This design was run with modified .lib files in place of the original ASAP7 PDK's. Gate delays, capacitances and power were changed (see the excerpt below), so these are not the results of the original ASAP7. The PDK's .lef, .gds and wire RC files are unchanged.

File: src/rtl/muxn_pkg.sv
// -----------------------------------------------------------------------------
// muxn_pkg
// Shared constants and helpers for the muxn_scan channel multiplexer.
//   MUXN_DEF_N     : default number of input channels
//   MUXN_DEF_WIDTH : default bits per channel
//   clog2()        : ceiling log2, used to size channel-index fields
// -----------------------------------------------------------------------------
package muxn_pkg;

    localparam int MUXN_DEF_N     = 7;
    localparam int MUXN_DEF_WIDTH = 1;

    // Smallest r with 2**r >= value; returns 0 for value <= 1.
    function automatic int clog2(input int value);
        int r;
        r = 0;
        for (int i = 0; i < 31; i++) begin
            if ((32'sd1 <<< i) < value) begin
                r = i + 1;
            end else begin
                r = r;
            end
        end
        return r;
    endfunction

endpackage

File: src/rtl/muxn_scan_cnt.sv
// -----------------------------------------------------------------------------
// muxn_scan_cnt
// Modulo-N channel counter used by the auto-scan mode of muxn_scan.
// Ports:
//   clk   : rising-edge clock
//   rst_n : asynchronous active-low reset (count -> 0)
//   inc   : advance one channel, wrapping N-1 -> 0
//   clr   : synchronous clear; when inc is also high the count lands on 1,
//           because the current transfer already consumed channel 0
//   cnt   : current channel index
// -----------------------------------------------------------------------------
module muxn_scan_cnt
    import muxn_pkg::*;
#(
    parameter  int N     = MUXN_DEF_N,
    localparam int SEL_W = (clog2(N) < 1) ? 1 : clog2(N)
) (
    input  logic             clk,
    input  logic             rst_n,
    input  logic             inc,
    input  logic             clr,
    output logic [SEL_W-1:0] cnt
);

    logic [SEL_W-1:0] r_cnt;

    // Channel counter: clear has priority over increment and wrap.
    always_ff @(posedge clk or negedge rst_n) begin
        if (!rst_n) begin
            r_cnt <= '0;
        end else if (clr) begin
            r_cnt <= inc ? SEL_W'(1) : SEL_W'(0);
        end else if (inc) begin
            r_cnt <= (r_cnt == SEL_W'(N - 1)) ? SEL_W'(0) : r_cnt + SEL_W'(1);
        end else begin
            r_cnt <= r_cnt;
        end
    end

    assign cnt = r_cnt;

endmodule

File: src/rtl/muxn_scan.sv
// -----------------------------------------------------------------------------
// muxn_scan
// N-to-1, WIDTH-bit multiplexer with a registered output stage, valid/ready
// handshake and an auto-scan mode that steps through channels 0..N-1, one per
// accepted transfer.
// Ports:
//   clk, rst_n : clock, asynchronous active-low reset
//   in_valid   : request a transfer this cycle
//   mode       : 0 = channel from sel, 1 = channel from scan counter
//   sel        : external channel index (mode = 0)
//   scan_clr   : synchronous clear of the scan counter; also forces channel 0
//   din        : channel k at din[k*WIDTH +: WIDTH]
//   out_ready  : downstream accepts z this cycle
//   z, z_ch    : registered data and the channel that produced it
//   z_valid    : z / z_ch hold a transfer
//   sel_err    : (SEL_ERR_EN only) transfer used an out-of-range sel
// Optional feature macro: SEL_ERR_EN adds the sel_err output.
// -----------------------------------------------------------------------------
module muxn_scan
    import muxn_pkg::*;
#(
    parameter  int N     = MUXN_DEF_N,
    parameter  int WIDTH = MUXN_DEF_WIDTH,
    localparam int SEL_W = (clog2(N) < 1) ? 1 : clog2(N)
) (
    input  logic               clk,
    input  logic               rst_n,
    input  logic               in_valid,
    input  logic               mode,
    input  logic [SEL_W-1:0]   sel,
    input  logic               scan_clr,
    input  logic [N*WIDTH-1:0] din,
    input  logic               out_ready,
    output logic [WIDTH-1:0]   z,
    output logic               z_valid,
`ifdef SEL_ERR_EN
    output logic               sel_err,
`endif
    output logic [SEL_W-1:0]   z_ch
);

    localparam int SLOTS = 2 ** SEL_W;

    logic [WIDTH-1:0] w_chan [SLOTS];
    logic [SEL_W-1:0] w_ch;
    logic [SEL_W-1:0] w_scan_cnt;
    logic             w_accept;

    logic [WIDTH-1:0] r_z;
    logic [SEL_W-1:0] r_z_ch;
    logic             r_z_valid;

    // Unused index slots (sel >= N) read as zero, so out-of-range selects
    // produce z = 0 without any extra compare on the data path.
    for (genvar k = 0; k < SLOTS; k++) begin : g_chan
        if (k < N) begin : g_live
            assign w_chan[k] = din[k*WIDTH +: WIDTH];
        end else begin : g_hole
            assign w_chan[k] = '0;
        end
    end

    // Effective channel: scan_clr forces 0, else sel or the scan counter.
    always_comb begin
        w_ch = '0;
        if (scan_clr) begin
            w_ch = '0;
        end else if (!mode) begin
            w_ch = sel;
        end else begin
            w_ch = w_scan_cnt;
        end
    end

    assign w_accept = in_valid && (!r_z_valid || out_ready);

    muxn_scan_cnt #(.N(N)) u_cnt (
        .clk   (clk),
        .rst_n (rst_n),
        .inc   (w_accept && mode),
        .clr   (scan_clr),
        .cnt   (w_scan_cnt)
    );

    // Output stage: load on accept, drain on ready, otherwise hold (stall).
    always_ff @(posedge clk or negedge rst_n) begin
        if (!rst_n) begin
            r_z       <= '0;
            r_z_ch    <= '0;
            r_z_valid <= 1'b0;
        end else if (w_accept) begin
            r_z       <= w_chan[w_ch];
            r_z_ch    <= w_ch;
            r_z_valid <= 1'b1;
        end else if (out_ready) begin
            r_z       <= r_z;
            r_z_ch    <= r_z_ch;
            r_z_valid <= 1'b0;
        end else begin
            r_z       <= r_z;
            r_z_ch    <= r_z_ch;
            r_z_valid <= r_z_valid;
        end
    end

    assign z       = r_z;
    assign z_ch    = r_z_ch;
    assign z_valid = r_z_valid;

`ifdef SEL_ERR_EN
    // Only sel can reach an index >= N; the scan counter wraps at N-1 and
    // scan_clr forces channel 0.
    logic w_oor;
    logic r_sel_err;

    assign w_oor = (SLOTS != N) && (w_ch > SEL_W'(N - 1));

    // Error flag travels with the transfer and clears with z_valid.
    always_ff @(posedge clk or negedge rst_n) begin
        if (!rst_n) begin
            r_sel_err <= 1'b0;
        end else if (w_accept) begin
            r_sel_err <= w_oor;
        end else if (out_ready) begin
            r_sel_err <= 1'b0;
        end else begin
            r_sel_err <= r_sel_err;
        end
    end

    assign sel_err = r_sel_err;
`endif

endmodule

File: config.mk
export PLATFORM = asap7
export DESIGN_NAME = muxn_scan
export DESIGN_NICKNAME = d
export VERILOG_FILES = /design/src/rtl/muxn_pkg.sv /design/src/rtl/muxn_scan_cnt.sv /design/src/rtl/muxn_scan.sv
export SDC_FILE = /design/constraint.sdc
export NUM_CORES = 1
export LEC_CHECK = 0
export ABC_AREA = 1
export BUFFER_PORTS_ARGS = -buffer_cell BUFx2_ASAP7_75t_R
export CAP_MARGIN = 20
export CORE_MARGIN = 3
export CORE_UTILIZATION = 26
export CORNER = WC
export CTS_BUF_LIST = BUFx8_ASAP7_75t_R BUFx16f_ASAP7_75t_R
export DETAILED_ROUTE_END_ITERATION = 8
export MAX_ROUTING_LAYER = M5
export PLACE_DENSITY = 0.55
export SLEW_MARGIN = 10
export SYNTH_ARGS = -nofsm -noshare
export SYNTH_HDL_FRONTEND = slang
export SYNTH_SLANG_ARGS = --single-unit
export TNS_END_PERCENT = 5
export WC_NLDM_LIB_FILES = /design/modified/asap7sc7p5t_AO_RVT_SS_nldm_211120.lib /design/modified/asap7sc7p5t_INVBUF_RVT_SS_nldm_220122.lib /design/modified/asap7sc7p5t_OA_RVT_SS_nldm_211120.lib /design/modified/asap7sc7p5t_SIMPLE_RVT_SS_nldm_211120.lib /design/modified/asap7sc7p5t_SEQ_RVT_SS_nldm_220123.lib
File: constraint.sdc
# times in ps, capacitances in fF
create_clock -name clk -period 660 [get_ports clk]
set_input_delay 66 -clock clk [delete_from_list [all_inputs] [get_ports clk]]
set_output_delay 66 -clock clk [all_outputs]
set_load 2 [all_outputs]
File: asap7_excerpts/config.mk
# Excerpt of asap7/config.mk
# The design's config.mk overrides what is set with ?=.
export DONT_USE_CELLS          = *x1p*_ASAP7* *xp*_ASAP7*
export DONT_USE_CELLS          += SDF* ICG*
export MIN_ROUTING_LAYER       ?= M2
export MIN_CLK_ROUTING_LAYER   ?= M4
export MAX_ROUTING_LAYER       ?= M7
File: asap7_excerpts/tech.lef
# Excerpt of asap7/lef/asap7_tech_1x_201209.lef
LAYER M2
  TYPE ROUTING ;
  DIRECTION HORIZONTAL ;
  WIDTH 0.018 ;
  PITCH 0.045 0.036 ;
END M2
LAYER M3
  TYPE ROUTING ;
  DIRECTION VERTICAL ;
  PITCH 0.036 ;
  WIDTH 0.018 ;
END M3
LAYER M4
  TYPE ROUTING ;
  DIRECTION HORIZONTAL ;
  PITCH 0.048 ;
  WIDTH 0.024 ;
END M4
LAYER M5
  TYPE ROUTING ;
  DIRECTION VERTICAL ;
  PITCH 0.048 ;
  WIDTH 0.024 ;
END M5
LAYER M6
  TYPE ROUTING ;
  DIRECTION HORIZONTAL ;
  PITCH 0.064 ;
  WIDTH 0.032 ;
END M6
LAYER M7
  TYPE ROUTING ;
  DIRECTION VERTICAL ;
  PITCH 0.064 ;
  WIDTH 0.032 ;
  TYPE ROUTING ;
  DIRECTION VERTICAL ;
END M7
# Excerpt of asap7/lef/asap7sc7p5t_28_R_1x_220121a.lef
SITE asap7sc7p5t
  CLASS CORE ;
  SIZE 0.054 BY 0.270 ;
END asap7sc7p5t
File: asap7_excerpts/setRC.tcl
# Excerpt of asap7/setRC.tcl
# kohm/um and fF/um, for estimates until the routed wires are extracted.
set_layer_rc -layer M2 -resistance 4.62311E-02 -capacitance 1.84542E-01
set_layer_rc -layer M3 -resistance 3.63251E-02 -capacitance 1.53955E-01
set_layer_rc -layer M4 -resistance 2.03083E-02 -capacitance 1.89434E-01
set_layer_rc -layer M5 -resistance 1.93005E-02 -capacitance 1.71593E-01
set_layer_rc -layer M6 -resistance 1.18619E-02 -capacitance 1.76146E-01
set_layer_rc -layer M7 -resistance 1.25311E-02 -capacitance 1.47030E-01
set_wire_rc -signal -resistance 3.23151E-02 -capacitance 1.73323E-01
set_wire_rc -clock -resistance 5.13971E-02 -capacitance 1.44549E-01
File: asap7_excerpts/modified/cells.lib
/* modified .lib: these are not the original PDK's values */
/* An excerpt, not the whole library; the values are the modified ones that the flow read. Cells:
   for some kinds of gate, the type with the most total area after synthesis of run 1. It also
   covers part of the worst setup path after layout of run 1. Some of that path's arcs have their
   delay table, with only the index points near the path's slews and loads. Where several tables fit
   an arc's edges, the slowest sets its delay; tables that set no delay on this path are left out.
   The other tables are samples, cut to their first index points. Units and nominal conditions, the
   same in each file, are given once. Other cells, attributes and tables are omitted. */
/* /design/modified/asap7sc7p5t_AO_RVT_SS_nldm_211120.lib (modified) */
library (asap7sc7p5t_AO_RVT_SS_nldm_211120) {
  delay_model : table_lookup;
  capacitive_load_unit (1,ff);
  leakage_power_unit : "1pW";
  time_unit : "1ps";
  voltage_unit : "1V";
  nom_voltage : 0.63;
  lu_table_template (delay_template_7x7_x1) {
    variable_1 : input_net_transition;
    variable_2 : total_output_net_capacitance;
  }
  power_lut_template (power_template_7x7_x1) {
    variable_1 : input_transition_time;
    variable_2 : total_output_net_capacitance;
  }
  cell (AOI21x1_ASAP7_75t_R) {
    area : 0.11664;
    leakage_power () {
      value : 1935.38;
    }
    pin (Y) {
      direction : output;
      function : "(!A1 * !B) + (!A2 * !B)";
      timing () {
        related_pin : "A1";
        timing_sense : negative_unate;
        timing_type : combinational;
        cell_rise (delay_template_7x7_x1) {
          index_1 ("10, 20, 40, 80");
          index_2 ("5.76, 11.52");
          values ( \
            "58.284, 102.463", \
            "61.4163, 105.663", \
            "67.3151, 111.642", \
            "79.4592, 123.845" \
          );
        }
      }
      internal_power () {
        related_pin : "B";
        when : "(!A1 * !A2)";
        rise_power (power_template_7x7_x1) {
          index_1 ("5, 10, 20");
          index_2 ("0.36, 0.72");
          values ( \
            "0.168548, 0.170612", \
            "0.165643, 0.166737", \
            "0.162291, 0.163368" \
          );
        }
      }
    }
    pin (A1) {
      direction : input;
      capacitance : 1.11181;
    }
    pin (A2) {
      direction : input;
      capacitance : 0.95618;
    }
    pin (B) {
      direction : input;
      capacitance : 1.15166;
    }
  }
}
/* /design/modified/asap7sc7p5t_INVBUF_RVT_SS_nldm_220122.lib (modified) */
library (asap7sc7p5t_INVBUF_RVT_SS_nldm_211120) {
  lu_table_template (delay_template_7x7_x1) {
    variable_1 : input_net_transition;
    variable_2 : total_output_net_capacitance;
  }
  power_lut_template (power_template_7x7_x1) {
    variable_1 : input_transition_time;
    variable_2 : total_output_net_capacitance;
  }
  cell (BUFx6f_ASAP7_75t_R) {
    area : 0.1458;
    leakage_power () {
      value : 10466.8;
    }
    pin (Y) {
      direction : output;
      function : "A";
      timing () {
        related_pin : "A";
        timing_sense : positive_unate;
        timing_type : combinational;
        cell_rise (delay_template_7x7_x1) {
          index_1 ("5, 10");
          index_2 ("2.88, 5.76, 11.52");
          values ( \
            "28.7469, 34.0498, 43.4585", \
            "31.4096, 36.8028, 46.1329" \
          );
        }
      }
    }
    pin (A) {
      direction : input;
      capacitance : 1.36547;
    }
  }
  cell (INVx1_ASAP7_75t_R) {
    area : 0.04374;
    leakage_power () {
      value : 905.162;
    }
    pin (Y) {
      direction : output;
      function : "!A";
      internal_power () {
        related_pin : "A";
        rise_power (power_template_7x7_x1) {
          index_1 ("5, 10");
          index_2 ("0.72, 1.44, 2.88");
          values ( \
            "0.116972, 0.118777, 0.120061", \
            "0.113628, 0.116202, 0.117715" \
          );
        }
      }
    }
    pin (A) {
      direction : input;
      capacitance : 0.578766;
    }
  }
  cell (INVx2_ASAP7_75t_R) {
    area : 0.05832;
    pin (Y) {
      direction : output;
      function : "!A";
      timing () {
        related_pin : "A";
        timing_sense : negative_unate;
        timing_type : combinational;
        cell_fall (delay_template_7x7_x1) {
          index_1 ("20, 40, 80, 160, 320");
          index_2 ("1.44, 2.88");
          values ( \
            "16.4697, 21.8347", \
            "22.2135, 29.6824", \
            "29.9866, 40.6002", \
            "40.3533, 54.9744", \
            "54.0333, 74.761" \
          );
        }
      }
    }
    pin (A) {
      direction : input;
      capacitance : 1.10936;
    }
  }
}
/* /design/modified/asap7sc7p5t_OA_RVT_SS_nldm_211120.lib (modified) */
library (asap7sc7p5t_OA_RVT_SS_nldm_211120) {
  lu_table_template (delay_template_7x7_x1) {
    variable_1 : input_net_transition;
    variable_2 : total_output_net_capacitance;
  }
  cell (OAI21x1_ASAP7_75t_R) {
    area : 0.11664;
    leakage_power () {
      value : 3092.92;
    }
    pin (Y) {
      direction : output;
      function : "(!A1 * !A2) + (!B)";
      timing () {
        related_pin : "B";
        timing_sense : negative_unate;
        timing_type : combinational;
        when : "(!A1 * A2)";
        cell_fall (delay_template_7x7_x1) {
          index_1 ("40, 80, 160");
          index_2 ("1.44, 2.88");
          values ( \
            "38.9071, 50.0354", \
            "51.5961, 66.4428", \
            "68.7025, 88.8466" \
          );
        }
      }
    }
    pin (A1) {
      direction : input;
      capacitance : 0.956263;
    }
    pin (A2) {
      direction : input;
      capacitance : 0.813161;
    }
    pin (B) {
      direction : input;
      capacitance : 1.08583;
    }
  }
}
/* /design/modified/asap7sc7p5t_SIMPLE_RVT_SS_nldm_211120.lib (modified) */
library (asap7sc7p5t_SIMPLE_RVT_SS_nldm_211120) {
  lu_table_template (delay_template_7x7_x1) {
    variable_1 : input_net_transition;
    variable_2 : total_output_net_capacitance;
  }
  cell (AND3x1_ASAP7_75t_R) {
    area : 0.08748;
    leakage_power () {
      value : 1703.81;
    }
    pin (Y) {
      direction : output;
      function : "(A * B * C)";
      timing () {
        related_pin : "A";
        timing_sense : positive_unate;
        timing_type : combinational;
        cell_rise (delay_template_7x7_x1) {
          index_1 ("5, 10");
          index_2 ("0.72, 1.44");
          values ( \
            "32.363, 38.2503", \
            "33.5846, 39.4372" \
          );
        }
      }
    }
    pin (A) {
      direction : input;
      capacitance : 0.548668;
    }
    pin (B) {
      direction : input;
      capacitance : 0.511133;
    }
    pin (C) {
      direction : input;
      capacitance : 0.510343;
    }
  }
  cell (NAND2x2_ASAP7_75t_R) {
    area : 0.1458;
    leakage_power () {
      value : 4120.38;
    }
    pin (Y) {
      direction : output;
      function : "(!A) + (!B)";
      timing () {
        related_pin : "A";
        timing_sense : negative_unate;
        timing_type : combinational;
        cell_rise (delay_template_7x7_x1) {
          index_1 ("20, 40, 80");
          index_2 ("1.44, 2.88, 5.76");
          values ( \
            "36.283, 44.8981, 61.807", \
            "48.4393, 58.3729, 75.6653", \
            "65.0804, 78.7577, 101.034" \
          );
        }
      }
    }
    pin (A) {
      direction : input;
      capacitance : 1.77331;
    }
    pin (B) {
      direction : input;
      capacitance : 1.89184;
    }
  }
  cell (NOR2x1_ASAP7_75t_R) {
    area : 0.08748;
    leakage_power () {
      value : 1636.56;
    }
    pin (Y) {
      direction : output;
      function : "(!A * !B)";
    }
    pin (A) {
      direction : input;
      capacitance : 1.16585;
    }
    pin (B) {
      direction : input;
      capacitance : 1.18501;
    }
  }
  cell (NOR3x1_ASAP7_75t_R) {
    area : 0.16038;
    pin (Y) {
      direction : output;
      function : "(!A * !B * !C)";
      timing () {
        related_pin : "A";
        timing_sense : negative_unate;
        timing_type : combinational;
        cell_rise (delay_template_7x7_x1) {
          index_1 ("40, 80");
          index_2 ("1.44, 2.88");
          values ( \
            "29.8744, 40.8684", \
            "36.4854, 50.9069" \
          );
        }
      }
    }
    pin (A) {
      direction : input;
      capacitance : 1.53345;
    }
    pin (B) {
      direction : input;
      capacitance : 1.48645;
    }
    pin (C) {
      direction : input;
      capacitance : 1.4305;
    }
  }
  cell (TIEHIx1_ASAP7_75t_R) {
    area : 0.04374;
    leakage_power () {
      value : 2.11033;
    }
    pin (H) {
      direction : output;
      function : "1";
    }
  }
  cell (XOR2x2_ASAP7_75t_R) {
    area : 0.16038;
    leakage_power () {
      value : 3686.51;
    }
    pin (Y) {
      direction : output;
      function : "(A * !B) + (!A * B)";
      timing () {
        related_pin : "A";
        timing_sense : positive_unate;
        timing_type : combinational;
        when : "!B";
        cell_rise (delay_template_7x7_x1) {
          index_1 ("5, 10, 20");
          index_2 ("1.44, 2.88");
          values ( \
            "39.1999, 46.4454", \
            "40.9284, 48.1584", \
            "43.9059, 51.1357" \
          );
        }
      }
    }
    pin (A) {
      direction : input;
      capacitance : 0.787947;
    }
    pin (B) {
      direction : input;
      capacitance : 0.838075;
    }
  }
}
/* /design/modified/asap7sc7p5t_SEQ_RVT_SS_nldm_220123.lib (modified) */
library (asap7sc7p5t_SEQ_RVT_SS_nldm_220123) {
  lu_table_template (delay_template_7x7) {
    variable_1 : input_net_transition;
    variable_2 : total_output_net_capacitance;
  }
  power_lut_template (passive_power_template_7x1) {
    variable_1 : input_transition_time;
  }
  cell (DFFASRHQNx1_ASAP7_75t_R) {
    area : 0.37908;
    leakage_power () {
      value : 8168.96;
    }
    pin (QN) {
      direction : output;
      function : "IQN";
      timing () {
        related_pin : "CLK";
        timing_sense : non_unate;
        timing_type : rising_edge;
        cell_rise (delay_template_7x7) {
          index_1 ("10, 20, 40");
          index_2 ("0.72, 1.44");
          values ( \
            "78.7982, 87.1066", \
            "82.5908, 90.9072", \
            "89.6722, 97.9675" \
          );
        }
      }
    }
    pin (CLK) {
      direction : input;
      capacitance : 0.499079;
      internal_power () {
        when : "(!D * !RESETN * !SETN * !QN)";
        rise_power (passive_power_template_7x1) {
          index_1 ("5, 10, 20");
          values ( \
            "0.214391, 0.212803, 0.210288" \
          );
        }
      }
    }
    pin (D) {
      direction : input;
      capacitance : 0.606983;
    }
    pin (RESETN) {
      direction : input;
      capacitance : 0.809629;
    }
    pin (SETN) {
      direction : input;
      capacitance : 1.18037;
    }
    ff (IQN,IQNN) {
      clear : "!SETN";
      clocked_on : "CLK";
      next_state : "!D";
      preset : "!RESETN";
    }
  }
}
Results with the modified .lib:
* Yosys cells after proc, flatten, opt, wreduce, memory -nomap -nowiden
Index checks and enable logic that the tools add are counted.
Storage, ports and cells: register bits 8, input port bits 16, output and inout port bits 5, logic and storage cells 25
Cells by class: $add $sub $neg 1, magnitude comparators 1, equality and inequality tests 1, mux-type cells 11, bitwise gates (word level) 1, reductions and logical operators 6
Operators by type and width (count):
- $mux 3 | 5
- $mux 1 | 5
- $ge 4x4->1 const B | 1
- $not 3->4 | 1
- $reduce_bool 2->1 | 2
- $add 3x1->3 const B | 1
- $bmux 1 s3 | 1
- $eq 3x3->1 const B | 1
- $logic_and 1x1->1 | 2
- $logic_not 1->1 | 1
- $logic_or 1x1->1 | 1

* Logic depth before layout (Yosys ltp)
Gate-level depths: netlist of run 1.
word-level depth 6, mapped depth 9, mapped depth without buffers 8

* By module
Synthesis of run 1 repeated with hierarchy kept, for this count alone.
Unflattened totals: cell total of the unflattened synthesis 87, area total of the unflattened synthesis 9.827 µm²
Modules (own cells, without submodules):
- muxn_scan | times used 1, cells each 61, area an instance 6.459 µm², sequential area each 1.895 µm²
- muxn_scan_cnt | times used 1, cells each 26, area an instance 3.368 µm², sequential area each 1.137 µm²

* Worst setup path after synthesis of run 1
No wires, ideal clock.
kind register to register, start point register r_z_valid (netlist: z_valid), end point register r_z (netlist: z), library setup time 43.1 ps, data arrival time 358.6 ps, slack 258.3 ps, cell stages (with the launch flop) 7, buffers on the path 0, cell sequence DFFASRHQNx1 > INVx2 > AOI21x1 > INVx2 > NOR3x1 > OAI21x1 > NAND2x2
On the way: longest elaborated chain between the ends 3
Ends and longest elaborated chain:
- start: declaration | RTL line muxn_scan.sv:51 | logic r_z_valid;
- start signal: assignment | RTL line muxn_scan.sv:102 | r_z_valid <= r_z_valid;
- $logic_not 1->1 | RTL line muxn_scan.sv:75 | assign w_accept = in_valid && (!r_z_valid || out_ready);
- $logic_or 1x1->1 | RTL line muxn_scan.sv:75
- $logic_and 1x1->1 | RTL line muxn_scan.sv:75
- end signal: assignment | RTL line muxn_scan.sv:92 | r_z <= w_chan[w_ch];
- end signal: assignment | RTL line muxn_scan.sv:96 | r_z <= r_z;
- end signal: assignment | RTL line muxn_scan.sv:100 | r_z <= r_z;
- end: declaration | RTL line muxn_scan.sv:49 | logic [WIDTH-1:0] r_z;
No other way between the ends. A chain may end at the register's enable or synchronous reset.

* Worst setup path after layout of run 1
Ends and elaborated chain as after synthesis.

* The excerpt's cells in the synthesized netlist of run 1
Instances and area:
- DFFASRHQNx1 | count 8, total area 3.033 µm²
- AOI21x1 | count 9, total area 1.050 µm²
- INVx1 | count 20, total area 0.875 µm²
- NOR2x1 | count 6, total area 0.525 µm²
- NOR3x1 | count 3, total area 0.481 µm²
- AND3x1 | count 5, total area 0.437 µm²
- OAI21x1 | count 3, total area 0.350 µm²
- INVx2 | count 4, total area 0.233 µm²
- XOR2x2 | count 1, total area 0.160 µm²
- BUFx6f | count 1, total area 0.146 µm²
- NAND2x2 | count 1, total area 0.146 µm²
- TIEHIx1 | count 1, total area 0.044 µm²
- other types (6) | count 15, total area 1.473 µm²
- all cells | count 77, total area 8.952 µm²

* Worst setup path after layout of run 1, arc by arc
With extracted wires. A load is pins plus wire; the timer also models wire resistance, so a delay can differ from the table's value at that load.
Start of the path: kind register to register, clock arrival at the launching flip-flop 85.1 ps
Arc by arc:
- DFFASRHQNx1 | timing arc CLK->QN, edge in and out rise->rise, wire delay to the input 0.0 ps, slew at the input 20.7 ps, output load 1.14 fF, arc delay 87.6 ps
- INVx2 | timing arc A->Y, edge in and out rise->fall, wire delay to the input 0.1 ps, slew at the input 36.9 ps, output load 2.46 fF, arc delay 26.3 ps
- AOI21x1 | timing arc A1->Y, edge in and out fall->rise, wire delay to the input 0.1 ps, slew at the input 27.8 ps, output load 8.26 fF, arc delay 82.2 ps
- INVx2 | timing arc A->Y, edge in and out rise->fall, wire delay to the input 1.2 ps, slew at the input 158.1 ps, output load 2.82 fF, arc delay 53.9 ps
- NOR3x1 | timing arc A->Y, edge in and out fall->rise, wire delay to the input 0.2 ps, slew at the input 61.5 ps, output load 1.93 fF, arc delay 37.7 ps
- OAI21x1 | timing arc B->Y, edge in and out rise->fall, wire delay to the input 0.2 ps, slew at the input 53.8 ps, output load 1.82 fF, arc delay 46.5 ps
- NAND2x2 | timing arc A->Y, edge in and out fall->rise, wire delay to the input 0.2 ps, slew at the input 50.9 ps, output load 0.66 fF, arc delay 47.0 ps
End of the path: data arrival time 468.3 ps, required time 711.8 ps, slack 243.5 ps

Results with the modified .lib:
==> impl.org, run 1 <==
** Clock network
- Clock tree from TritonCTS :: built
- Total number of H-tree levels :: 1
- Post-CTS Repair Setup Buffers :: 0
- Later-pin clock latency in the skew report :: 86 ps
- The clock drives 8 sinks.
- Number of buffers created by CTS :: 3
- Resize count post-CTS :: 0
- The root buffer cell chosen for the clock tree is BUFx8.
- Post-CTS clock slew at the launch and capture registers of the worst setup and hold paths :: 21 ps
- Clock Path Buffers :: 2

** Pwr
- For this design the ratio of total power to cell area is 3120 nW/um2.
- The analysis attributes to cell leakage a power of 169 nW.
- Max IR drop VDD :: 0.00173 V
- Overall power :: 0.0385 mW

** Synth
- Summed over its instances, the top area cell type makes up 33.9% of the synthesized netlist area.
- Yosys Warn Count :: 1
- In this run, synthesis produced a sequential element count of 8.
- Post-synthesis instance total :: 77
- Avg Inst Size Synth :: 0.116 um2
- Synth area leader :: DFFASRHQNx1
- Mapped Area :: 8.95 um2
- Sequential elements use 33.9% of the synthesized area.
- In the post-synthesis netlist, the biggest area contributors are DFFASRHQNx1, AOI21x1, INVx1.
- Synth unique cells :: 18

** Drt
- WL per Instance :: 1.29 um
- Number of DRC markers in iteration 0 :: 14
- Routed wire length :: 189 um
- Wire segments on M4 add up to 28 um in the final route.
- Via total after detailed routing :: 667
- Length of routed wiring on M2 :: 72 um
- Detailed-routing iteration count for the pre-antenna-repair pass :: 2
- Total DRC errors in the routed layout :: 0
- The count of nets left with antenna violations once routing finished came out at 0.
- Detailed routing placed a total of 72 um of wire on M3.
- After detailed routing, the number of vias per cell comes to 4.54.

** Cells and area
- Post-route cell area :: 12.3 um2
- The top cell types in the final layout, fill and taps aside, are BUFx2, INVx1, AOI21x1.
- Net count, final :: 125
- Of the cells placed in the final design, the portion with a size suffix greater than 1 is 31.8%.
- Final Util :: 39.2%
- Layout filler cell count :: 170
- Leaving out fill and tap cells, the most frequent cell in the layout is BUFx2.
- The repair_antennas step left the layout with diodes totalling 0.
- Sequential standard cell area :: 3.03 um2
- After the flow finishes, the layout carries non-filler instances totaling 147.
- The multi-input combinational cells in the finished layout cover a total of 4.62 um2.
- Relative to the synthesized area, the layout overhead comes to 37.8%.

** Die
- The floorplan has 20 rows.
- Core footprint :: 31.5 um2
- Vertical die dimension :: 11.9 um
- Die area :: 141 um2
- For this design the top-level I/O count stands at 21.
- In this run the horizontal extent of the chip is 11.9 um.
- Once the floorplan was initialized, standard cells occupied 28.4% of the core.

** Job
- The tool flagged a number of max-cap violations equal to 0.

** STA
- Setup repair after global routing left no endpoint under its margin.
- Fin Clk Skew :: 2.08 ps
- Based on the critical path, the design can be clocked at up to 2400 MHz.
- For the pin with the worst max-slew slack, the measured transition is 158 ps.
- Fin worst setup slack :: 243 ps
- Accumulated negative setup slack :: 0 ps
- The number of max-slew violations in the final report was 0.
- Final hold violations :: 0
- Hold Slack :: 23.7 ps
- Number of setup violations in the final report :: 0
- Counting I/O delays and the setup requirement, the final critical path takes 417 ps.
- Measured against its own limit, the worst slew margin works out to 50.6%.
- The final critical path takes up 63.1% of the cycle.

** Global routing
- Largest net degree at the start of global routing :: 10
- The via count of the first global-routing pass is 637.
- Tot GR Track Use :: 2.33%
- Wire length of the first global-routing pass :: 308 um
- Grt ovf :: 0

** Critical path
- Critical-path maximum fanout :: 9
- STA puts the critical path data required time at 712 ps.
- Startpoint type of the worst setup path :: flop
- Critical Setup Path Class :: reg -> reg
- Endpoint type of the worst setup path :: flop
- Arrival time at the worst endpoint :: 468 ps
- Register-to-Register Setup Slack :: 243 ps

** Place
- Input and output buffers added on the ports amount to 20.
- Placer congestion estimate :: 0.485
- Setup slack after placement :: 223 ps
- HPWL Detailed :: 176 um
- In this run the cell area measured after placement is 11.7 um2.
- Total instance count after detailed placement :: 143

** Status
- The run finished with clean final reports.

** Hold path
- The worst hold path belongs to the class in -> async.
## cell usage after synthesis
master,instances
NOR3x1,3
AND3x4,1
NAND2x1,1
NOR2x1,6
OAI21x1,3
XOR2x2,1
INVx2,4
BUFx6f,1
AND3x1,5
DFFASRHQNx1,8
AND2x2,3
INVx1,20
NAND2x2,1
AOI21x1,9
TIEHIx1,1
AO21x1,8
AO32x1,1
AND4x1,1
## flip-flops by register name, summed over array words and instances (netlist names)
| signal | cells |
|---|---|
| u_cnt.cnt | 3 |
| z | 1 |
| z_ch | 3 |
| z_valid | 1 |
## final timing paths
check / depth (start not counted) / from / end
setup / recovery: 6 / z_valid / z
hold / removal: 2 / rst_n / u_cnt.cnt[1]
setup reg to reg: 6 / z_valid / z
hold reg to reg: 2 / z_ch[0] / z_ch[0]
max in group asynchronous: 2 / rst_n / z_ch[2]
min in group clk: 2 / in_valid / z_valid
## layer usage
layer | GRT usage [%] | share of wire [%] | vias up
M7 | - | 0 | -
M1 | - | - | 291
M5 | 0.967 | 8.5 | 0
M3 | 2.90 | 38 | 30
M2 | 3.46 | 38 | 333
M6 | - | 0 | 0
M4 | 1.62 | 15 | 13
## report_power, final
| part | total [mW] | internal [mW] | switching (mW) |
|---|---|---|---|
| Combinational | 0.0107 | 0.00464 | 0.00598 |
| Clock | 0.0176 | 0.0133 | 0.00426 |
| Sequential | 0.0102 | 0.00936 | 0.000774 |
| Total | 0.0385 | 0.0273 | 0.0110 |
## cell families after synthesis
kind of cell | Yosys count | share of synthesized area [%]
other cells | 1 | 0.489
flops | 8 | 33.9
buf+inv | 25 | 14.0
simple gates | 21 | 25.1
xor+xnor | 1 | 1.79
compound gates | 21 | 24.8
## timing repair
item / in CTS / in global routing
hold buffers: 1 / 0
endpoints found under the hold margin: 8 / 0
endpoints found under the setup margin: 0 / 0
## cell type report
type	count	area share, %
Clock buffer	3	4.26
Inverter	24	8.98
Multi-Input combinational cell	43	37.5
Sequential cell	8	24.6
Tap cell	40	9.46
Tie cell	8	2.84
Timing Repair Buffer	21	12.4
## critical path: stages, from the launching register on
cell and delay [ps]:
DFFASRHQNx1 88, INVx2 26, AOI21x1 82, INVx2 54, NOR3x1 38, OAI21x1 47, NAND2x2 47
No activity file was read; power rests on OpenSTA's default activity.
==> run 2: changes to the inputs <==
==> constraint.sdc (replaced) <==
# times in ps, capacitances in fF
create_clock -name clk -period 430 [get_ports clk]
set_input_delay 43 -clock clk [delete_from_list [all_inputs] [get_ports clk]]
set_output_delay 43 -clock clk [all_outputs]
set_load 2 [all_outputs]
Results with the modified .lib:
==> impl.org, run 2 (synthesis results as in run 1) <==
** Clock network
- Master cell of the clock root buffer :: BUFx8 (unchanged)
- Clock tree from TritonCTS :: built (unchanged)
- CTS sink count :: 8 (unchanged)
- Post-CTS clock slew at the launch and capture registers of the worst setup and hold paths :: 22 ps (was 21 ps)
- Clock Path Buffers :: 2 (unchanged)
- The clock latency at the later pin of the worst-skew pair is 86 ps (about the same).
- The buffer count from post-CTS setup fixing was 0 (unchanged).
- Number of buffers created by CTS :: 3 (unchanged)
- Total number of H-tree levels :: 1 (unchanged)

** Cells and area
- The area growth from synthesis to layout is 39.4% (was 37.8%).
- Number of antenna diodes :: 0 (unchanged)
- The share of post-route cells with drive strength above 1 came to 33.0% (was 31.8%).
- The number of non-filler instances in the completed layout was 149 (was 147).
- Final Util :: 39.6% (was 39.2%)
- The cell area after layout was 12.5 um2 (was 12.3 um2).
- Net count, final :: 127 (was 125)
- Leading cell type in the layout, fill and taps excluded :: BUFx2 (unchanged)
- Most frequent cells in the layout :: BUFx2, INVx1, AOI21x1 (unchanged)

** Drt
- The first-iteration detailed-routing DRC count came to 19 (was 14).
- The M3 routed wirelength is 85 um (was 72 um).
- The DRC violations left is 0 (unchanged).
- Detailed-routing iteration count for the pre-antenna-repair pass :: 2 (unchanged)
- The residual antenna-violating net count after detailed routing was 0 (unchanged).
- WL per Instance :: 1.34 um (was 1.29 um)
- The total number of vias came to 682 (was 667).
- Total length of routed M4 wires :: 33 um (was 28 um)
- Length of routed wiring on M2 :: 65 um (was 72 um)
- Routed wire length :: 199 um (was 189 um)
- The number of vias per cell after detailed routing came to 4.58 (was 4.54).

** Critical path
- Critical-path maximum fanout :: 8 (was 9)
- The internal reg-to-reg setup slack was 24 ps (was 243 ps).
- The number of cells traversed by the worst register-to-register path was 6 (unchanged).
- Startpoint type of the worst setup path :: flop (unchanged)
- Worst reg2reg endpoint :: z (unchanged)
- The launch instance of the worst register-to-register path was z_valid (unchanged).
- The cell type with the highest occurrence count on the critical path is INVx2 (unchanged).
- Cell Chain, Critical Path: INVx2 > AOI21x1 > INVx2 > NOR3x1 > OAI21x1 > NAND2x2 (unchanged).
- Worst Path Required :: 482 ps (was 712 ps)
- Standard cell with the maximum stage delay on the critical path :: DFFASRHQNx1 (unchanged)
- Critical Setup Path Class :: reg -> reg (unchanged)
- The endpoint arrival time on the critical path was 458 ps (was 468 ps).
- The capturing element type of the critical path is a flop (unchanged).
- Slowest Stage Delay on Critical Path :: 88 ps (about the same)

** Pwr
- P_leak :: 173 nW (was 169 nW)
- The total power per unit cell area was 4790 nW/um2 (was 3120 nW/um2).
- The maximum ir drop on the vdd rail is 0.00343 V (was 0.00173 V).
- The overall power of the completed layout was 0.0598 mW (was 0.0385 mW).

** Global routing
- Via count of the first global-routing pass :: 676 (was 637)
- Grt ovf :: 0 (unchanged)
- The global-route wire length before repair came to 320 um (was 308 um).
- Tot GR Track Use :: 2.46% (was 2.33%)
- The pin count of the biggest net entering global routing was 10 (unchanged).

** Place
- Total instance count after detailed placement :: 145 (was 143)
- Placer congestion estimate :: 0.505 (was 0.485)
- Area after DPL :: 11.9 um2 (was 11.7 um2)
- The post-detailed-placement half-perimeter wirelength is 181 um (was 176 um).
- Number of buffers inserted by port buffering :: 20 (unchanged)
- The worst-case setup slack after placement was 15.9 ps (was 223 ps).

** Job
- Count of max-cap constraint violations :: 0 (unchanged)

** Die
- The floorplan die area is 141 um2 (unchanged).
- Initial Utilization :: 28.4% (unchanged)
- The cell row count is 20 (unchanged).
- The core footprint is 31.5 um2 (unchanged).
- Horizontal die dimension :: 11.9 um (unchanged)
- The die outline height is 11.9 um (unchanged).
- IO Pins :: 21 (unchanged)

** STA
- Number of setup violations in the final report :: 0 (unchanged)
- Total count of max-transition violations in the final report :: 0 (unchanged)
- The number of failing hold endpoints at the final stage came to 0 (unchanged).
- Unrepaired setup endpoints after global routing :: no (unchanged)
- Max Fclk :: 2460 MHz (was 2400 MHz)
- The tightest slew margin relative to the limit was 55.3% (was 50.6%).
- The total negative slack is 0 ps (unchanged).
- The final hold slack was 0.410 ps (was 23.7 ps).
- Fin worst setup slack :: 23.8 ps (was 243 ps)
- The portion of the clock cycle consumed by the worst path in the final layout came to 94.5% (was 63.1%).
- The worst clock skew was 2.37 ps (was 2.08 ps).
- Measured slew at the worst slew-check pin :: 143 ps (was 158 ps)
- The time the final worst path needs with I/O delays and setup came to 406 ps (was 417 ps).

** Hold path
- Class of the most critical hold timing path :: in -> async (unchanged)

** Status
- Status: completed (unchanged).
==> run 2: what timing repair did <==
| action | CTS | global route |
|---|---|---|
| hold buffers | 1 | 0 |
| resized for setup | 0 | 0 |
| hold endpoints to repair | 8 | 0 |
==> run 2: final cells by class <==
cell class              count  area, um2
well taps                  40       1.17
repair buffers             23       1.68
multi-input cells          43       4.62
clock buffers               3      0.525
flip-flops and latches      8       3.03
tie cells                   8      0.350
fillers                   158       19.0
inverters                  24       1.11
==> run 2: how the worst max path moves through the flow <==
stage / start / to / slack (ps) / cells past startpoint
after floorplan: z_valid / z / 28 / 6
after global placement: mode / z / 21 / 7
after detailed placement: mode / z / 16 / 7
after CTS: z_valid / z / 22 / 6
after global routing: z_valid / z / 7 / 6
final: z_valid / z / 24 / 6
==> run 2: where the power goes <==
group	total [mW]	internal [mW]	switching, mW
Sequential	0.0154	0.0144	0.00103
Clock	0.0272	0.0204	0.00681
Combinational	0.0171	0.00743	0.00953
Total	0.0598	0.0422	0.0174
==> run 2: metal layers <==
layer  up-vias  global-route usage, %  share of wire [%]
M1         295                      -                  -
M2         340                   3.51                 33
M3          34                   3.10                 43
M4          13                   1.96                 17
M5           0                  0.879                7.5
M6           0                      -                  0
M7           -                      -                  0
==> run 2: worst max-delay path: cells and delay by family (launching register included) <==
| family | cells | cell delay, ps |
|---|---|---|
| AOI/OAI and AO/OA | 2 | 120 |
| DFF | 1 | 88 |
| and+or+nand+nor | 2 | 85 |
| buffers and inverters | 2 | 78 |
==> run 3: changes to the inputs <==
--- a/config.mk
+++ b/config.mk
@@ -5,16 +5,16 @@
 export SDC_FILE = /design/constraint.sdc
 export NUM_CORES = 1
 export LEC_CHECK = 0
-export ABC_AREA = 1
 export BUFFER_PORTS_ARGS = -buffer_cell BUFx2_ASAP7_75t_R
 export CAP_MARGIN = 20
 export CORE_MARGIN = 3
 export CORE_UTILIZATION = 26
 export CORNER = WC
 export CTS_BUF_LIST = BUFx8_ASAP7_75t_R BUFx16f_ASAP7_75t_R
+export CTS_CLUSTER_SIZE = 24
 export DETAILED_ROUTE_END_ITERATION = 8
 export MAX_ROUTING_LAYER = M5
-export PLACE_DENSITY = 0.55
+export PLACE_DENSITY = 0.56
 export SLEW_MARGIN = 10
 export SYNTH_ARGS = -nofsm -noshare
 export SYNTH_HDL_FRONTEND = slang
Results with the modified .lib:
==> impl.org, run 3 <==
** Place
- Placer congestion estimate :: 0.484 (was 0.505)
- The post-detailed-placement half-perimeter wirelength came to 180 um (was 181 um).
- Setup slack after placement :: -15.3 ps (was 15.9 ps)
- Total instance count after detailed placement :: 138 (was 145)
- The count of input and output buffers came to 20 (unchanged).
- The instance area after placement is 11.5 um2 (was 11.9 um2).

** Clock network
- Later-pin clock latency in the skew report :: 86 ps (about the same)
- The maximum root-to-sink buffer count is 2 (unchanged).
- Total number of H-tree levels :: 1 (unchanged)
- Number of buffers created by CTS :: 3 (unchanged)
- Clock tree from TritonCTS :: built (unchanged)
- CTS sink count :: 8 (unchanged)
- Master cell of the clock root buffer :: BUFx8 (unchanged)
- Post-CTS clock slew at the launch and capture registers of the worst setup and hold paths :: 21 ps (was 22 ps)

** Synth
- Most common library cells after synthesis :: AND2x2, INVx1, AO21x1, DFFASRHQNx1, OA21x2 (was INVx1, AOI21x1, AO21x1, DFFASRHQNx1, NOR2x1)
- The proportion of register bits with asynchronous set or reset after synthesis was 100% (unchanged).
- The most numerous cell in the Yosys netlist is AND2x2 (was INVx1).
- Yosys Warn Count :: 1 (unchanged)
- The proportion of synthesized chip area in sequential cells was 37.1% (was 33.9%).
- Synth area leader :: DFFASRHQNx1 (unchanged)
- The synthesized cell area is 8.18 um2 (was 8.95 um2).
- The number of distinct library cells after synthesis is 21 (was 18).
- Main flop type after synthesis :: DFFASRHQNx1 (unchanged)
- The gate count after technology mapping was 66 (was 77).
- The average instance area after synthesis is 0.124 um2 (was 0.116 um2).
- Synth Register Bits :: 8 (unchanged)
- Fraction of synthesized cell area taken by the top area cell type :: 37.1% (was 33.9%)
- Synth area leaders :: DFFASRHQNx1, AND2x2, AO21x1 (was DFFASRHQNx1, AOI21x1, INVx1)

** Status
- Status: finished with violations (was completed).
- Violations in the final reports :: setup timing

** Global routing
- The global-route usage over all layers is 2.51% (was 2.46%).
- Largest net degree at the start of global routing :: 9 (was 10)
- Via count of the first global-routing pass :: 675 (was 676)
- The leftover overflow at the end of global routing is 0 (unchanged).
- The global-route wire length before repair is 327 um (was 320 um).

** STA
- Hold Slack :: 0.984 ps (was 0.410 ps)
- The final setup violation count is 1 (was 0).
- Unrepaired setup endpoints after global routing :: yes (was no)
- Fin Clk Skew :: 1.67 ps (was 2.37 ps)
- The number of max-slew violations in the final report is 0 (unchanged).
- The tightest slew margin relative to the limit was 63.6% (was 55.3%).
- The final worst slack is -2.19 ps (was 23.8 ps).
- The actual transition at the worst max-transition pin was 116 ps (was 143 ps).
- Post-layout min period :: 432 ps (was 406 ps)
- The maximum operating frequency came to 2310 MHz (was 2460 MHz).
- Period utilization :: 101% (was 94.5%)
- The number of failing hold endpoints at the final stage was 0 (unchanged).

** Die
- The number of top-level pins came to 21 (unchanged).
- Die area :: 135 um2 (was 141 um2)
- Vertical die dimension :: 11.6 um (was 11.9 um)
- The core footprint came to 28.5 um2 (was 31.5 um2).
- The overall die width was 11.6 um (was 11.9 um).
- The cell row count was 19 (was 20).
- The initial standard-cell utilization of the core was 28.7% (was 28.4%).

** Cells and area
- The most frequent standard cell in the layout excluding fill and tap cells was BUFx2 (unchanged).
- The net total in the final layout is 124 (was 127).
- Number of antenna diodes :: 0 (unchanged)
- Layout filler cell count :: 178 (was 158)
- Area growth from synthesis to layout :: 50.1% (was 39.4%)
- The number of non-filler instances in the completed layout was 144 (was 149).
- The cell area after layout came to 12.3 um2 (was 12.5 um2).
- The share of post-route cells with drive strength above 1 came to 54.7% (was 33.0%).
- Most frequent cells in the layout :: BUFx2, AND2x2, DFFASRHQNx1, TIEHIx1 (was BUFx2, INVx1, AOI21x1)

** Job
- Count of max-cap constraint violations :: 0 (unchanged)

** Critical path
- Crit path capture :: z (unchanged)
- Startpoint type of the worst setup path :: flop (unchanged)
- The worst-path maximum fanout was 3 (was 8).
- Critical Path Source :: u_cnt.cnt[2] (was z_valid)
- The number of cells traversed by the worst register-to-register path is 6 (unchanged).
- Source of the worst register-to-register timing path :: u_cnt.cnt[2] (was z_valid)
- The critical register-to-register path endpoint was z (unchanged).
- Endpoint type of the worst setup path :: flop (unchanged)
- Critical Setup Path Class :: reg -> reg (unchanged)
- Worst Path Required :: 508 ps (was 482 ps)
- The internal reg-to-reg setup slack is -2 ps (was 24 ps).
- Arrival time at the worst endpoint :: 510 ps (was 458 ps)

** Pwr
- The total power per unit cell area is 4750 nW/um2 (was 4790 nW/um2).
- The leakage power figure was 211 nW (was 173 nW).
- Max IR drop VDD :: 0.00332 V (was 0.00343 V)
- The overall power of the completed layout came to 0.0583 mW (was 0.0598 mW).

** Drt
- ANT nets after route :: 0 (unchanged)
- Via total after detailed routing :: 676 (was 682)
- The routed wirelength normalized by instance count was 1.38 um (was 1.34 um).
- The wire length after detailed routing was 199 um (unchanged).
- Detailed-routing iteration count for the pre-antenna-repair pass :: 3 (was 2)
- The number of vias per cell after detailed routing is 4.69 (was 4.58).
- The first-iteration detailed-routing DRC count was 7 (was 19).
- Total DRC errors in the routed layout :: 0 (unchanged)

** Hold path
- Class of the most critical hold timing path :: in -> async (unchanged)
run 3: cell count changes after synthesis, sizes merged, moves of 3 or more:
cell	change
AND3	-6
NOR2	-3
AND2	+7
OA21	+5
NOR3	-3
INV	-12
AOI21	-6
run 3: cell type report:
class,count,area [um2],area share [%]
Tap cell,38,1.11,9.03
Tie cell,8,0.350,2.85
Clock buffer,3,0.525,4.28
Multi-Input combinational cell,44,4.36,35.5
Sequential cell,8,3.03,24.7
Timing Repair Buffer,31,2.26,18.4
Inverter,12,0.642,5.23
run 3: worst min path at each step:
| stage | start | end | slack [ps] | cells past startpoint |
|---|---|---|---|---|
| 3_3_place_gp | rst_n | z | 64 | 1 |
| 4_1_cts | rst_n | z | 2 | 2 |
| 3_5_place_dp | rst_n | z | 64 | 1 |
| 5_1_grt | rst_n | z | 4 | 2 |
| 2_1_floorplan | rst_n | u_cnt.cnt[0] | 14 | 0 |
| 6_report | rst_n | z | 1 | 2 |
run 3: stage by stage:
stage / util, % / setup TNS, ps
after CTS: 42.7 / -8.24
final: 43.0 / -2.19
after global routing: 43.0 / -15.3
after floorplan: - / -12.7
after detailed placement: 40.3 / -15.3
after global placement: 40.3 / -8.55
run 3: cell families after synthesis:
logic type	count (synthesis)	share of synthesized area [%]
AOI/OAI and AO/OA	21	26.9
buffers and inverters	13	9.27
DFF	8	37.1
other	1	0.535
and+or+nand+nor	23	26.2
run 3: worst max-delay path, stage by stage (launching register included):
cell,delay (ps)
DFFASRHQNx1,101
INVx2,27
AND2x2,32
OA21x2,55
NOR2x1,29
OA211x2,99
OR4x1,81
run 3: where the power goes:
part	total [mW]	internal [mW]	switching, mW
registers	0.0155	0.0145	0.000881
clock network	0.0272	0.0204	0.00679
logic	0.0156	0.00779	0.00766
run 3: repair_timing:
action	in CTS	in global routing
setup buffers	1	1
endpoints found under the setup margin	1	1
gates resized for setup	2	1
gates cloned	0	0
pin swaps	2	1
hold buffers	1	0
hold endpoints to repair	8	0
run 3: per-layer routing:
layer | vias up | part of all wire [%] | global-route usage (%) | wire, um
M7 | - | 0 | - | 0
M6 | 0 | 0 | - | 0
M5 | 0 | 11 | 1.33 | 22
M4 | 10 | 14 | 1.81 | 28
M3 | 37 | 34 | 2.55 | 68
M2 | 338 | 40 | 4.08 | 80
M1 | 291 | - | - | -
